### src/rtl/ctrl_iq_fsm.sv
// Multi-cycle controller: instruction-queue FIFO feeding a decode/sequencing FSM.
// Optional performance counters (retired_cnt_o, skip_cnt_o) enabled by CTRL_PERF_CNT_EN.
module ctrl_iq_fsm #(
  parameter int unsigned INSTR_W  = 32,
  parameter int unsigned IQ_DEPTH = 4,
  parameter int unsigned REG_AW   = 4
) (
  input  logic               clk,
  input  logic               rst,
  input  logic [INSTR_W-1:0] imem_data_i,
  input  logic               imem_valid_i,
  output logic               imem_ready_o,
  input  logic [3:0]         nzcv_i,
  output logic [INSTR_W-1:0] ir_o,
  output logic [REG_AW-1:0]  rd_o,
  output logic [REG_AW-1:0]  rn_o,
  output logic [REG_AW-1:0]  rm_o,
  output logic [23:0]        imm24_o,
  output logic [3:0]         alu_op_o,
  output logic               write_reg_o,
  output logic               write_pc_o,
  output logic [1:0]         pc_s_o,
  output logic               la_o,
  output logic               lb_o,
  output logic               lc_o,
  output logic               lf_o,
  output logic               und_ins_o,
`ifdef CTRL_PERF_CNT_EN
  output logic [31:0]        retired_cnt_o,
  output logic [31:0]        skip_cnt_o,
`endif
  output logic               busy_o
);

  localparam int unsigned PtrW = $clog2(IQ_DEPTH);
  localparam int unsigned CntW = PtrW + 1;

  typedef enum logic [2:0] {
    StIdle, StDecode, StRead, StExec, StWb, StBranch, StUnd
  } state_e;

  state_e             state_q;
  logic [INSTR_W-1:0] ir_q;
  logic               la_q, lb_q, lc_q, lf_q, write_reg_q, write_pc_q, und_q, busy_q;
  logic [1:0]         pc_s_q;

  logic [INSTR_W-1:0] mem_q [IQ_DEPTH];
  logic [PtrW-1:0]    wr_ptr_q, rd_ptr_q;
  logic [CntW-1:0]    count_q;
  logic               push, pop, flush;

  assign imem_ready_o = (count_q != CntW'(IQ_DEPTH));
  assign push         = imem_valid_i & imem_ready_o;
  assign pop          = (state_q == StIdle) && (count_q != '0);
  assign flush        = (state_q == StBranch);

  always_ff @(posedge clk or posedge rst) begin
    if (rst) begin
      wr_ptr_q <= '0;
      rd_ptr_q <= '0;
      count_q  <= '0;
    end else if (flush) begin
      // Taken branch drops queued words and any word arriving this cycle.
      wr_ptr_q <= '0;
      rd_ptr_q <= '0;
      count_q  <= '0;
    end else begin
      if (push) wr_ptr_q <= wr_ptr_q + 1'b1;
      if (pop)  rd_ptr_q <= rd_ptr_q + 1'b1;
      count_q <= count_q + CntW'(push) - CntW'(pop);
    end
  end

  always_ff @(posedge clk) begin
    if (push && !flush) mem_q[wr_ptr_q] <= imem_data_i;
  end

  function automatic logic cond_pass(input logic [3:0] c, input logic [3:0] f);
    logic n, z, cf, v;
    n  = f[3];
    z  = f[2];
    cf = f[1];
    v  = f[0];
    case (c)
      4'h0:    return z;
      4'h1:    return !z;
      4'h2:    return cf;
      4'h3:    return !cf;
      4'h4:    return n;
      4'h5:    return !n;
      4'h6:    return v;
      4'h7:    return !v;
      4'h8:    return cf && !z;
      4'h9:    return !cf || z;
      4'hA:    return n == v;
      4'hB:    return n != v;
      4'hC:    return !z && (n == v);
      4'hD:    return z || (n != v);
      4'hE:    return 1'b1;
      default: return 1'b0;
    endcase
  endfunction

  logic is_dp, is_b, is_undef, cond_ok;
  assign is_dp    = (ir_q[27:26] == 2'b00);
  assign is_b     = (ir_q[27:25] == 3'b101);
  assign is_undef = (ir_q[31:28] == 4'hF) || !(is_dp || is_b);
  assign cond_ok  = cond_pass(ir_q[31:28], nzcv_i);

  // Strobes are registered alongside the state they belong to.
  always_ff @(posedge clk or posedge rst) begin
    if (rst) begin
      state_q     <= StIdle;
      ir_q        <= '0;
      la_q        <= 1'b0;
      lb_q        <= 1'b0;
      lc_q        <= 1'b0;
      lf_q        <= 1'b0;
      write_reg_q <= 1'b0;
      write_pc_q  <= 1'b0;
      pc_s_q      <= 2'b00;
      und_q       <= 1'b0;
      busy_q      <= 1'b0;
    end else begin
      la_q        <= 1'b0;
      lb_q        <= 1'b0;
      lc_q        <= 1'b0;
      lf_q        <= 1'b0;
      write_reg_q <= 1'b0;
      write_pc_q  <= 1'b0;
      pc_s_q      <= 2'b00;
      und_q       <= 1'b0;
      unique case (state_q)
        StIdle: begin
          if (pop) begin
            ir_q    <= mem_q[rd_ptr_q];
            state_q <= StDecode;
            busy_q  <= 1'b1;
          end
        end
        StDecode: begin
          if (is_undef) begin
            state_q <= StUnd;
            und_q   <= 1'b1;
          end else if (!cond_ok) begin
            state_q <= StIdle;
            busy_q  <= 1'b0;
          end else if (is_b) begin
            state_q    <= StBranch;
            write_pc_q <= 1'b1;
            pc_s_q     <= 2'b01;
          end else begin
            state_q <= StRead;
            la_q    <= 1'b1;
            lb_q    <= 1'b1;
          end
        end
        StRead: begin
          state_q <= StExec;
          lc_q    <= 1'b1;
          lf_q    <= ir_q[20];
        end
        StExec: begin
          state_q     <= StWb;
          // TST/TEQ/CMP/CMN (1000..1011) only set flags.
          write_reg_q <= (ir_q[24:23] != 2'b10);
        end
        StWb, StBranch, StUnd: begin
          state_q <= StIdle;
          busy_q  <= 1'b0;
        end
        default: begin
          state_q <= StIdle;
          busy_q  <= 1'b0;
        end
      endcase
    end
  end

`ifdef CTRL_PERF_CNT_EN
  logic [31:0] retired_q, skip_q;

  always_ff @(posedge clk or posedge rst) begin
    if (rst) begin
      retired_q <= '0;
      skip_q    <= '0;
    end else begin
      if (state_q == StWb || state_q == StBranch) retired_q <= retired_q + 32'd1;
      if (state_q == StDecode && !is_undef && !cond_ok) skip_q <= skip_q + 32'd1;
    end
  end

  assign retired_cnt_o = retired_q;
  assign skip_cnt_o    = skip_q;
`endif

  assign ir_o        = ir_q;
  assign rd_o        = REG_AW'(ir_q[15:12]);
  assign rn_o        = REG_AW'(ir_q[19:16]);
  assign rm_o        = REG_AW'(ir_q[3:0]);
  assign imm24_o     = ir_q[23:0];
  assign alu_op_o    = ir_q[24:21];
  assign write_reg_o = write_reg_q;
  assign write_pc_o  = write_pc_q;
  assign pc_s_o      = pc_s_q;
  assign la_o        = la_q;
  assign lb_o        = lb_q;
  assign lc_o        = lc_q;
  assign lf_o        = lf_q;
  assign und_ins_o   = und_q;
  assign busy_o      = busy_q;

endmodule
### config.mk
export PLATFORM = ihp-sg13g2
export DESIGN_NAME = ctrl_iq_fsm
export DESIGN_NICKNAME = d
export VERILOG_FILES = /design/src/rtl/ctrl_iq_fsm.sv
export SDC_FILE = /design/constraint.sdc
export NUM_CORES = 1
export LEC_CHECK = 0
export BUFFER_PORTS_ARGS = -buffer_cell sg13g2_buf_2
export CORE_MARGIN = 30
export CORE_UTILIZATION = 47
export CTS_BUF_LIST = sg13g2_buf_2
export CTS_CLUSTER_DIAMETER = 30
export DETAILED_ROUTE_END_ITERATION = 8
export PLACE_DENSITY_LB_ADDON = 0.08
export SLEW_MARGIN = 20
export SYNTH_ARGS = -nofsm -noshare
export SYNTH_HDL_FRONTEND = slang
export SYNTH_SLANG_ARGS = --single-unit
### constraint.sdc
create_clock -name clk -period 1.19 [get_ports clk]
set_input_delay 0.119 -clock clk [delete_from_list [all_inputs] [get_ports clk]]
set_output_delay 0.119 -clock clk [all_outputs]
set_load 0.01 [all_outputs]
After elaboration in Yosys (flattened, before gate mapping)
Memories as Yosys holds them, arrays and structs flattened. A register that Yosys moved wholly into a read port is not among the register bits.
Cells that the tools add are included.

storage, ports and cells
  bits in read-only memories = 0
  word-level logic and storage cells = 103
  register bits after elaboration = 19
  memories = 1
  bits in writable memories = 128
  output and inout port bits = 83
  bits in latches = 0
  input bits = 39

memory list
  memory  depth  width  read ports  clocked after memory_dff  write ports  RTL line  source
  mem_q   4      32     1           1                         1            47        logic [INSTR_W-1:0] mem_q [IQ_DEPTH];

cells by class
  add/subtract/negate cells = 4
  equal/unequal tests = 27
  shifts and indexed selects = 0
  divide/modulo/power cells = 0
  magnitude comparators = 0
  multipliers = 0
  multiplexer cells = 34
  bitwise operators = 2
  reduce and logical (&&, ||, !) cells = 23

operators with widths
  kind                                                  count
  equality test 4 bit (second input constant)           8
  two-way mux 1 bit                                     22
  equality test 4 x 3 -> 1 bit (second input constant)  4
  two-way mux 3 bit                                     5
  case mux 1 bit (15 select lines)                      1
  case mux 3 bit (4 select lines)                       1
  equality test 4 x 2 -> 1 bit (second input constant)  2
  two-way mux 2 bit                                     4
  != test 2 bit (second input constant)                 4
  equality test 3 x 2 -> 1 bit (second input constant)  2
  equality test 3 bit (second input constant)           2
  logical NOT 1 bit                                     6
  adder 2 x 1 -> 2 bit (second input constant)          2
  equality test 4 x 1 -> 1 bit (second input constant)  1
  logical AND 1 bit                                     4
  logical NOT 4 bit                                     1
  logical OR 1 bit                                      4
  AND reduction 4 bit                                   1
  nonzero test 2 bit                                    2
  adder 3 x 1 -> 3 bit                                  1
  equality test 3 x 1 -> 1 bit (second input constant)  1
  logical NOT 3 bit                                     1
  != test 3 bit (second input constant)                 1
  case mux 1 bit (3 select lines)                       1
  9 further kinds                                       9

Logic depth before layout (Yosys ltp)
Gate-level depths: netlist (run 1).

  depth after elaboration = 6
  mapped depth = 8
  depth with buffers taken out = 6

Worst setup path after synthesis (run 1)
Ideal clock, no wire load.

  path type = register to register
  start point = reg count_q[0]
  end point = mem mem_q[1][0]
  path buffers = 2
  stages on the path, launching flop included = 9
  arrival = 1.003 ns
  data required time = 1.072 ns
  setup slack = 0.070 ns
  library setup time = 0.118 ns
  period minus slack after synthesis = 1.120 ns
  cells stage by stage = dfrbpq_1 buf_16 nor2_2 a21oi_2 inv_2 nor3_2 nand2_2 buf_8 mux2_1

between the ends
  longest elaborated chain between the ends = 5

RTL lines
  what                                     RTL line  source
  start: declaration                       49        logic [CntW-1:0] count_q;
  start signal: assignment                 70        count_q <= count_q + CntW'(push) - CntW'(pop);
  != test 3 bit                            52        assign imem_ready_o = (count_q != CntW'(IQ_DEPTH));
  bitwise AND 1 bit                        53        assign push = imem_valid_i & imem_ready_o;
  logical AND 1 bit                        75        if (push && !flush) mem_q[wr_ptr_q] <= imem_data_i;
  two-way mux 1 bit                        75
  two-way mux 1 bit (implied by the code)  75
  end: declaration                         47

No other way between the ends.

Worst setup path after layout (run 1)
  start point = reg count_q[0]
  end point = mem mem_q[0][24]

The elaborated chain is that of the path after synthesis.

==> results of run 1 <==
metal layers:
| metal | track usage (%) | vias up |
|---|---|---|
| Metal1 | - | 2619 |
| Metal2 | 14.8 | 2132 |
| Metal3 | 11.0 | 20 |
| Metal4 | 0 | 0 |
| Metal5 | 0 | - |
power by group:
| part | internal (W) | switching [W] | total (W) |
|---|---|---|---|
| clock network | 0.000853 | 0.00139 | 0.00225 |
| registers | 0.0122 | 0.00123 | 0.0134 |
| logic | 0.00505 | 0.00302 | 0.00807 |
| total | 0.0181 | 0.00564 | 0.0237 |
critical path, stage by stage, from the launching register on:
cell	delay [ns]
dfrbpq_2	0.20
nor2_2	0.04
a21oi_2	0.13
inv_2	0.05
nor3_2	0.13
nand2_2	0.08
buf_4	0.12
buf_1	0.13
mux2_1	0.15
final cells by class:
| type | count | area (µm²) | share of cell area [%] |
|---|---|---|---|
| Sequential cell | 177 | 8680 | 48.9 |
| Clock inverter | 15 | 81.6 | 0.459 |
| Inverter | 14 | 78.0 | 0.439 |
| Tie cell | 129 | 936 | 5.27 |
| Clock buffer | 49 | 445 | 2.50 |
| Timing Repair Buffer | 225 | 2540 | 14.3 |
| Multi-Input combinational cell | 279 | 5010 | 28.2 |
through the flow:
step	instance area, µm²	setup TNS, ns
floorplan	15500	0
global placement	16500	-0.208
detailed placement	16500	-0.882
CTS	17600	0
global route	17800	-0.408
finish	17800	0
sequential cells by signal (all words and copies together) (netlist names):
signal,count
lf_o,1
rd_ptr_q,2
lc_o,1
ir_o,32
wr_ptr_q,2
und_ins_o,1
count_q,3
write_reg_o,1
busy_o,1
state_q,3
write_pc_o,1
mem_q,128
lb_o,1
final timing paths:
path,from,to,slack (ns),cells after the start
max,count_q[0]$_DFF_PP0_,mem_q[0][24]$_DFFE_PP_,0.05,8
min,nzcv_i[2],lb_o$_DFF_PP0_,0.17,6
max reg2reg,count_q[0]$_DFF_PP0_,mem_q[0][24]$_DFFE_PP_,0.05,8
min reg2reg,mem_q[0][22]$_DFFE_PP_,mem_q[0][22]$_DFFE_PP_,0.32,1
max in group asynchronous,rst,ir_o[8]$_DFFE_PP0P_,0.46,4
min in group asynchronous,rst,ir_o[4]$_DFFE_PP0P_,0.39,3
Yosys cell counts (5+ instances only):
master / number
buf_1: 47
nor2b_1: 5
dfrbpq_1: 177
o21ai_1: 11
xnor2_1: 5
nand2_1: 13
buf_2: 9
inv_1: 13
mux4_1: 33
buf_4: 9
nor2_1: 15
mux2_1: 152
buf_8: 8
kinds of logic after synthesis:
logic type	count (synthesis)	synth area share (%)
AO/OA/AOI/OAI	19	1.30
other	2	0.0998
XOR/XNOR	9	0.899
AND/OR/NAND/NOR	62	3.94
flip-flops	177	59.6
multiplexers	189	28.2
buffers and inverters	88	5.95
timing repair:
item / 4_1_cts / 5_1_grt
pin swaps: 3 / 3
setup buffers: 2 / 6
resized for setup: 4 / 26
endpoints found under the setup margin: 49 / 127
endpoints found under the hold margin: 133 / 0
hold buffers: 34 / 0
==> impl_results.rst, run 1 <==
.. list-table::
   :header-rows: 1

   * - Metric
     - Value
   * - Result of the run
     - finished, violations left
   * - Violated checks
     - fanout limit
   * - Leading cell type in the layout, fill and taps excluded
     - buf_2
   * - Final setup margin
     - 0.0460 ns
   * - Startpoint-to-endpoint class of the critical path
     - flip-flop to flip-flop
   * - Congestion Overflow GR
     - 0
   * - Max VDD drop
     - approximately 14 mV
   * - Post-detailed-route wirelength per cell
     - 29.8 µm
   * - Total number of vias
     - 4771
   * - First-pass iteration count of the detailed router
     - 4
   * - Max-capacitance violation count
     - 0
   * - Final worst-path cycle share
     - between 90% and 100%
   * - Synth Area per Inst
     - between 20 and 30 µm²
   * - Layout cell share with drive strength beyond 1
     - a little over a quarter
   * - Number of cells after detailed placement
     - 782
   * - Most instantiated flip-flop cell in the synthesis netlist
     - dfrbpq_1
   * - Type of destination of the critical path
     - flip-flop
   * - Static Leak
     - 914 nW
   * - Pre-CTS setup slack
     - -0.0454 ns
   * - Number of distinct standard cells referenced by the synthesized netlist
     - 37
   * - H-Tree Depth
     - 5
   * - Share of the synthesized area in the top cell type
     - 59.6%
   * - Routability congestion estimate
     - 0.547
   * - Non-Filler Instances
     - 888
   * - RSZ-0062 raised after global routing
     - yes
   * - Clock tree from TritonCTS
     - built
   * - Setup Viol. Count Final
     - 0
   * - Endpoint arrival time on the critical path
     - 1.48 ns
   * - Slew margin rel.
     - 87.5%
   * - Antenna violations before repair
     - 0
   * - Post-synthesis to final-layout area growth
     - 22.3%
   * - Hold violation total from the final report
     - 0
   * - Largest fanout on the critical path
     - 8
   * - Leading cell types by total area after synthesis
     - dfrbpq_1, mux2_1, mux4_1
   * - Cell taking the most area after synthesis
     - dfrbpq_1
   * - Slew at the pin with the worst max-slew slack
     - about 0.31 ns
   * - Initial core utilization
     - 47.7%
   * - Number of max-slew violations in the final report
     - 0
   * - Startpoint type of the worst setup path
     - flip-flop
   * - Top library cells by usage in the layout, fill and taps aside
     - buf_2, dfrbpq_1, mux2_1
   * - Post-DRT Antenna Nets
     - 0
   * - Via count of the first global-routing pass
     - 5444
   * - Clock latency of the later-clocked register in the worst-skew pair
     - 0.45 ns
   * - Global Route Usage Sum
     - 6.37%
   * - Site Rows
     - 46
   * - Setup Skew
     - between 0.02 and 0.025 ns
   * - Avg Vias per Cell
     - 5.37
   * - Length of routed Metal4 wiring
     - 118 µm
   * - Smallest hold slack
     - between 0.15 and 0.2 ns
   * - First-pass GRT wire length
     - 39800 µm
   * - DP HPWL
     - 20100 µm
   * - Endpoint required time on the critical path
     - 1.52 ns
   * - PwrDens
     - 1330 nW/µm²
   * - Clk Tree Root Cell
     - buf_2
   * - Count of inserted antenna diode cells
     - 0
   * - Top sig layer
     - Metal4
   * - Floorplan die height
     - 236 µm
   * - DRT Metal2 WL
     - 13700 µm
   * - Min-Delay Path Class
     - primary input to flip-flop
   * - Share of the core filled with cells
     - 58.3%
   * - Layout filler cell count
     - 1532
   * - Detailed-route DRC error count
     - 0
   * - Width of the chip
     - 236 µm
   * - Core area
     - about 30000 µm²
   * - Metal3 wire length
     - around 13000 µm
   * - Peak Freq
     - 874 MHz
   * - Shortest period the worst path allows
     - 1.14 ns
   * - Synth Warn #
     - 1
   * - Number of CTS-inserted buffers
     - slightly below 50
   * - Clock Pin Slew Worst Setup and Hold Paths
     - roughly 0.07 ns
   * - Count of port buffers added during placement
     - 120
   * - Maximum number of pins on one net before global-route repair
     - 17
   * - Number of ports placed on the die boundary
     - 122
   * - Die Area
     - 55600 µm²
   * - Fin nets
     - roughly 900
   * - Count of inserted tapcells
     - 0
   * - Instance count of the mapped netlist
     - roughly 550
   * - Yosys reg bits
     - 177
   * - Area of the mapped netlist
     - between 10000 and 15000 µm²
   * - Number of DRC markers after the initial detailed-route iteration
     - 140
   * - Pins over their fanout limit
     - 1
   * - Sequential-to-total area share from yosys stat
     - 59.6%
   * - Tot Pwr
     - 0.0237 W
   * - Number of clock sinks
     - about 180
   * - Total Wirelength
     - 26500 µm
   * - Clock Path Buffers
     - 3
(Power assumes the default switching activity.)
==> inputs of run 2 (changes only) <==
--- a/config.mk
+++ b/config.mk
@@ -6,6 +6,7 @@
 export NUM_CORES = 1
 export LEC_CHECK = 0
 export BUFFER_PORTS_ARGS = -buffer_cell sg13g2_buf_2
+export CORE_ASPECT_RATIO = 1.1
 export CORE_MARGIN = 30
 export CORE_UTILIZATION = 47
 export CTS_BUF_LIST = sg13g2_buf_2
==> impl_results.rst, run 2 (synthesized netlist as in run 1, its figures left out) <==
.. list-table::
   :header-rows: 1

   * - Metric
     - Value
   * - Core area
     - 30300 µm² (-0.51%)
   * - Number of clock sinks
     - 177 (unchanged)
   * - Total number of vias
     - 4927 (+3.3%)
   * - Site Rows
     - 48 (+4.3%)
   * - Setup Viol. Count Final
     - 0 (unchanged)
   * - Clock Pin Slew Worst Setup and Hold Paths
     - 0.07 ns (about the same)
   * - Fin nets
     - 925 (+1.2%)
   * - Combinational share of power
     - 34.7% (+0.7 points)
   * - Largest reg by FF count
     - mem_q
   * - Number of cells after detailed placement
     - 789 (+0.90%)
   * - Count of inserted tapcells
     - 0 (unchanged)
   * - Post-detailed-route wirelength per cell
     - 29.6 µm (-0.87%)
   * - Floorplan die height
     - 244 µm (+3.6%)
   * - Share of total power consumed by net switching
     - 23.8% (-0.042 points)
   * - Post-DRT Antenna Nets
     - 0 (unchanged)
   * - Total Wirelength
     - 26600 µm (+0.35%)
   * - Slew at the pin with the worst max-slew slack
     - 0.279 ns (-0.0336 ns)
   * - Share of power burned in registers
     - 55.9% (-0.6 points)
   * - Share of power burned in the clock network
     - 9.4% (about the same)
   * - Non-Filler Instances
     - 899 (+1.2%)
   * - Violated checks
     - fanout limit
   * - Startpoint-to-endpoint class of the critical path
     - flip-flop to flip-flop
   * - Top sig layer
     - Metal4
   * - Pre-CTS setup slack
     - -0.226 ns (-0.180 ns)
   * - First-pass iteration count of the detailed router
     - 4 (unchanged)
   * - Static Leak
     - 896 nW (-2.0%)
   * - Final worst-path cycle share
     - 97.3% (+1.2 points)
   * - Length of routed Metal4 wiring
     - 273 µm (+130%)
   * - Leading cell type in the layout, fill and taps excluded
     - buf_2
   * - Peak Freq
     - 864 MHz (-1.2%)
   * - DRT Metal2 WL
     - 14500 µm (+5.5%)
   * - Clock Path Buffers
     - 3 (unchanged)
   * - Cell internal power dissipation
     - 0.0181 W (+0.48%)
   * - Count of inserted antenna diode cells
     - 0 (unchanged)
   * - H-Tree Depth
     - 5 (unchanged)
   * - Max-capacitance violation count
     - 0 (unchanged)
   * - Number of ports placed on the die boundary
     - 122 (unchanged)
   * - Max VDD drop
     - 14.6 mV (+6.9%)
   * - Antenna violations before repair
     - 0 (unchanged)
   * - Top library cells by usage in the layout, fill and taps aside
     - buf_2, dfrbpq_1, mux2_1
   * - Die Area
     - 55700 µm² (about the same)
   * - Net Switching
     - 0.00565 W (+0.24%)
   * - Number of DRC markers after the initial detailed-route iteration
     - 161 (+15%)
   * - Hold violation total from the final report
     - 0 (unchanged)
   * - Endpoint arrival time on the critical path
     - 1.48 ns (about the same)
   * - Shortest period the worst path allows
     - 1.16 ns (+0.0139 ns)
   * - Sum of negative setup slack
     - 0 ns (unchanged)
   * - Startpoint type of the worst setup path
     - flip-flop
   * - Number of max-slew violations in the final report
     - 0 (unchanged)
   * - Final setup margin
     - 0.0321 ns (-0.0139 ns)
   * - Count of port buffers added during placement
     - 120 (unchanged)
   * - Type of destination of the critical path
     - flip-flop
   * - Initial core utilization
     - 48.0% (+0.25 points)
   * - PwrDens
     - 1330 nW/µm² (-0.38%)
   * - Result of the run
     - finished, violations left
   * - Clk Tree Root Cell
     - buf_2
   * - Global Route Usage Sum
     - 6.39% (+0.018 points)
   * - First-pass GRT wire length
     - 39900 µm (+0.40%)
   * - Number of CTS-inserted buffers
     - 49 (unchanged)
   * - DP HPWL
     - 20300 µm (+0.87%)
   * - Clock tree from TritonCTS
     - built
   * - Metal3 wire length
     - 11800 µm (-6.5%)
   * - Width of the chip
     - 228 µm (-3.5%)
   * - Detailed-route DRC error count
     - 0 (unchanged)
   * - Endpoint required time on the critical path
     - 1.51 ns (about the same)
   * - Pins over their fanout limit
     - 1 (unchanged)
   * - Post-synthesis to final-layout area growth
     - 23.2%
   * - Routability congestion estimate
     - 0.535 (-2.2%)
   * - Congestion Overflow GR
     - 0 (unchanged)
   * - Clock latency of the later-clocked register in the worst-skew pair
     - 0.45 ns (about the same)
   * - Slew margin rel.
     - 88.9% (+1.3 points)
   * - Max FFs per register
     - 128 (unchanged)
   * - Maximum number of pins on one net before global-route repair
     - 17 (unchanged)
   * - Via count of the first global-routing pass
     - 5575 (+2.4%)
   * - RSZ-0062 raised after global routing
     - yes
   * - Avg Vias per Cell
     - 5.48 (+2.0%)
   * - Largest fanout on the critical path
     - 8 (unchanged)
   * - Layout cell share with drive strength beyond 1
     - 26.3% (-0.33 points)
   * - Tot Pwr
     - 0.0238 W (+0.42%)
   * - Min-Delay Path Class
     - primary input to flip-flop
   * - Setup Skew
     - 0.0209 ns (-0.000373 ns)
==> run 2: cell types whose count changed in the layout (fill, tap and decap cells not counted) <==
cell / previous run / this run
nor3_2: 3 / 4
buf_1: 27 / 38
buf_2: 180 / 182
nor2b_2: 1 / 2
buf_8: 13 / 20
dfrbpq_1: 170 / 173
nor2b_1: 4 / 3
buf_4: 20 / 11
a21oi_2: 1 / 2
nor3_1: 3 / 2
dfrbpq_2: 7 / 4
a21oi_1: 4 / 3
==> run 2: metal layers <==
| layer | global-route usage [%] | vias up |
|---|---|---|
| Metal3 | 10.5 | 42 |
| Metal2 | 15.6 | 2247 |
| Metal1 | - | 2638 |
| Metal5 | 0 | - |
| Metal4 | 0 | 0 |
==> run 2: power by group through the flow <==
stage	registers, W	clock network (W)	logic (W)
floorplan	0.0132	0	0.00588
global placement	0.0134	0	0.00801
detailed placement	0.0135	0	0.00811
CTS	0.0133	0.00229	0.00831
global route	0.0135	0.00253	0.00894
finish	0.0133	0.00223	0.00826
==> run 2: timing repair <==
action / in CTS / in global routing
gates resized for setup: 6 / 11
hold endpoints to repair: 130 / 2
setup endpoints to repair: 130 / 31
setup buffers: 4 / 9
pin swaps: 5 / 8
hold buffers: 33 / 1
==> run 2: worst max-delay path, cell delays in order (launching register included) <==
cell and delay (ns):
dfrbpq_1 0.20, buf_1 0.11, nor3_2 0.11, nor2b_2 0.18, buf_2 0.14, buf_2 0.13
mux2_1 0.17
==> run 2: layout make-up <==
| type | count | area, µm² |
|---|---|---|
| Clock buffer | 49 | 445 |
| Clock inverter | 15 | 81.6 |
| Fill cell | 1519 | 12400 |
| Inverter | 14 | 78.0 |
| Multi-Input combinational cell | 279 | 5030 |
| Sequential cell | 177 | 8680 |
| Tie cell | 129 | 936 |
| Timing Repair Buffer | 236 | 2670 |
==> run 2: worst paths after layout <==
| check | slack, ns | end | startpoint | cells past startpoint |
|---|---|---|---|---|
| max reg2reg | 0.03 | ir_o[30]$_DFFE_PP0P_ | state_q[0]$_DFFE_PP0P_ | 6 |
| max | 0.03 | ir_o[30]$_DFFE_PP0P_ | state_q[0]$_DFFE_PP0P_ | 6 |
| max in group asynchronous | 0.43 | ir_o[1]$_DFFE_PP0P_ | rst | 5 |
| min | 0.17 | lb_o$_DFF_PP0_ | nzcv_i[2] | 6 |
| min in group asynchronous | 0.40 | und_ins_o$_DFF_PP0_ | rst | 3 |
| min reg2reg | 0.32 | mem_q[3][22]$_DFFE_PP_ | mem_q[3][22]$_DFFE_PP_ | 1 |
==> run 2: per-stage QoR <==
step           instance area, µm²  hold slack (ns)  util, %
2_1_floorplan               15500            0.250        -
3_3_place_gp                16600            0.308     54.9
3_5_place_dp                16600            0.309     54.9
4_1_cts                     17800          0.00648     58.7
5_1_grt                     17900            0.141     59.1
6_report                    17900            0.175     59.1
==> inputs of run 3 (changes only) <==
==> constraint.sdc (replaced) <==
create_clock -name clk -period 1.4 [get_ports clk]
set_input_delay 0.14 -clock clk [delete_from_list [all_inputs] [get_ports clk]]
set_output_delay 0.14 -clock clk [all_outputs]
set_load 0.01 [all_outputs]
==> impl_results.rst, run 3 (synthesized netlist as in run 1, its figures left out) <==
.. list-table::
   :header-rows: 1

   * - Metric
     - Value
   * - Result of the run
     - finished, violations left
   * - Violated checks
     - fanout limit
   * - Final worst-path cycle share
     - 91.0% (-6.3 points)
   * - Layout filler cell count
     - 1542 (+1.5%)
   * - Startpoint-to-endpoint class of the critical path
     - flip-flop to flip-flop
   * - Antenna violations before repair
     - 0 (unchanged)
   * - Cell internal power dissipation
     - 0.0150 W (-17%)
   * - Share of power burned in the clock network
     - 9.5% (about the same)
   * - Cell with the largest stage delay on the worst path
     - dfrbpq_1
   * - Share of power burned in registers
     - 57.7% (+1.8 points)
   * - Maximum number of pins on one net before global-route repair
     - 17 (unchanged)
   * - Clock Pin Slew Worst Setup and Hold Paths
     - 0.07 ns (about the same)
   * - Number of DRC markers after the initial detailed-route iteration
     - 136 (-16%)
   * - Static Leak
     - 922 nW (+3.0%)
   * - List of cells traversed by the critical path
     - nor2_2 > a21oi_2 > inv_2 > nor3_2 > nand2_2 > buf_4 > buf_2 > mux2_1
   * - Avg Vias per Cell
     - 5.50 (+0.30%)
   * - Peak Freq
     - 785 MHz (-9.1%)
   * - Min-Delay Path Class
     - primary input to async pin
   * - Fin nets
     - 893 (-3.5%)
   * - Combinational share of power
     - 32.8% (-1.9 points)
   * - Clock Path Buffers
     - 3 (unchanged)
   * - Die Area
     - 55700 µm² (unchanged)
   * - Clock tree from TritonCTS
     - built
   * - Endpoint required time on the critical path
     - 1.72 ns (+0.21 ns)
   * - Congestion Overflow GR
     - 0 (unchanged)
   * - Floorplan die height
     - 244 µm (unchanged)
   * - DP HPWL
     - 20400 µm (+0.52%)
   * - Final setup margin
     - 0.126 ns (+0.0942 ns)
   * - Endpoint arrival time on the critical path
     - 1.59 ns (+0.11 ns)
   * - Via count of the first global-routing pass
     - 5446 (-2.3%)
   * - H-Tree Depth
     - 5 (unchanged)
   * - Site Rows
     - 48 (unchanged)
   * - Post-DRT Antenna Nets
     - 0 (unchanged)
   * - Pins over their fanout limit
     - 1 (unchanged)
   * - Slew at the pin with the worst max-slew slack
     - 0.286 ns (+0.00698 ns)
   * - Largest fanout on the critical path
     - 8 (unchanged)
   * - Layout cell share with drive strength beyond 1
     - 24.5% (-1.8 points)
   * - Number of CTS-inserted buffers
     - 49 (unchanged)
   * - Post-synthesis to final-layout area growth
     - 19.3%
   * - Count of port buffers added during placement
     - 120 (unchanged)
   * - Total Wirelength
     - 26500 µm (-0.43%)
   * - Width of the chip
     - 228 µm (unchanged)
   * - Clock latency of the later-clocked register in the worst-skew pair
     - 0.44 ns (about the same)
   * - Leading cell type in the layout, fill and taps excluded
     - buf_2
   * - Pre-CTS setup slack
     - 0.129 ns (+0.355 ns)
   * - Hold violation total from the final report
     - 0 (unchanged)
   * - Initial core utilization
     - 48.0% (unchanged)
   * - Startpoint type of the worst setup path
     - flip-flop
   * - Type of destination of the critical path
     - flip-flop
   * - Total number of vias
     - 4766 (-3.3%)
   * - RSZ-0062 raised after global routing
     - no
   * - Share of total power consumed by net switching
     - 23.7% (-0.050 points)
   * - Number of ports placed on the die boundary
     - 122 (unchanged)
   * - Routability congestion estimate
     - 0.529 (-1.1%)
   * - Number of buffers and inverters on the critical path
     - 3 (unchanged)
   * - Setup Viol. Count Final
     - 0 (unchanged)
   * - PwrDens
     - 1140 nW/µm² (-14%)
   * - First-pass iteration count of the detailed router
     - 4 (unchanged)
   * - Global Route Usage Sum
     - 6.41% (+0.021 points)
   * - Family of cells with the greatest summed delay on the critical path
     - buffers and inverters
   * - Biggest cell delay along the critical path
     - 0.27 ns (+0.07 ns)
   * - First-pass GRT wire length
     - 39900 µm (about the same)
   * - Number of clock sinks
     - 177 (unchanged)
   * - Slew margin rel.
     - 88.6% (-0.28 points)
   * - Max VDD drop
     - 16.9 mV (+16%)
   * - Count of inserted antenna diode cells
     - 0 (unchanged)
   * - Number of max-slew violations in the final report
     - 0 (unchanged)
   * - Largest reg by FF count
     - mem_q
   * - Count of inserted tapcells
     - 0 (unchanged)
   * - Core area
     - 30300 µm² (unchanged)
   * - Sum of negative setup slack
     - 0 ns (unchanged)
   * - Top library cells by usage in the layout, fill and taps aside
     - buf_2, dfrbpq_1, mux2_1
   * - Setup Skew
     - 0.0125 ns (-0.00839 ns)
   * - Shortest period the worst path allows
     - 1.27 ns (+0.116 ns)
   * - Detailed-route DRC error count
     - 0 (unchanged)
   * - Post-detailed-route wirelength per cell
     - 30.5 µm (+3.2%)
   * - Clk Tree Root Cell
     - buf_2
   * - Max FFs per register
     - 128 (unchanged)
   * - Max-capacitance violation count
     - 0 (unchanged)
   * - Net Switching
     - 0.00467 W (-17%)
run 3: routing by layer:
metal,up-vias,track usage [%],routed length [µm]
Metal4,0,0,50
Metal1,2568,-,-
Metal2,2182,15.6,14400
Metal3,16,10.6,12000
Metal5,-,0,0
run 3: worst paths after layout:
path / slack (ns) / endpoint / from / cells after the start
setup / recovery: 0.13 / mem_q[0][18]$_DFFE_PP_ / count_q[0]$_DFF_PP0_ / 8
hold / removal: 0.14 / state_q[0]$_DFFE_PP0P_ / rst / 3
setup reg to reg: 0.13 / mem_q[0][18]$_DFFE_PP_ / count_q[0]$_DFF_PP0_ / 8
hold reg to reg: 0.32 / mem_q[0][3]$_DFFE_PP_ / mem_q[0][3]$_DFFE_PP_ / 1
max in group asynchronous: 0.97 / ir_o[0]$_DFFE_PP0P_ / rst / 4
min in group clk: 0.28 / mem_q[1][1]$_DFFE_PP_ / imem_data_i[1] / 3
run 3: per-stage QoR:
step,hold slack [ns],util [%],total power (W),cell area (µm²),instances
after floorplan,0.271,-,0.0162,15500,673
after global placement,0.304,53.7,0.0179,16300,770
after detailed placement,0.309,53.7,0.0180,16300,770
after CTS,0.126,57.2,0.0199,17300,867
after global routing,0.0910,57.2,0.0208,17300,867
final,0.143,57.2,0.0197,17300,867
run 3: area by class of cell:
class / instances / area [µm²] / area share (%)
Sequential cell: 177 / 8670 / 50.0
Multi-Input combinational cell: 279 / 5000 / 28.8
Timing Repair Buffer: 204 / 2130 / 12.3
Tie cell: 129 / 936 / 5.40
Clock buffer: 49 / 445 / 2.56
Clock inverter: 15 / 81.6 / 0.471
Inverter: 14 / 78.0 / 0.450
run 3: power groups by stage:
stage	clock [W]	combinational (W)	sequential, W
after floorplan	0	0.00500	0.0112
after global placement	0	0.00644	0.0114
after detailed placement	0	0.00648	0.0115
after CTS	0.00193	0.00658	0.0114
after global routing	0.00214	0.00703	0.0116
final	0.00188	0.00646	0.0114
run 3: worst register-to-register path, delay by kind of cell (launching register included):
family / cells / stage delay, ns
AOI/OAI and AO/OA: 1 / 0.12
and+or+nand+nor: 3 / 0.28
buffers and inverters: 3 / 0.32
muxes: 1 / 0.17
DFF: 1 / 0.27
run 3: repair_timing:
| action | CTS | global route |
|---|---|---|
| endpoints found under the hold margin | 130 | 0 |
| endpoints found under the setup margin | 0 | 1 |
| setup buffers | 0 | 0 |
| hold buffers | 33 | 0 |
| resized for setup | 0 | 1 |
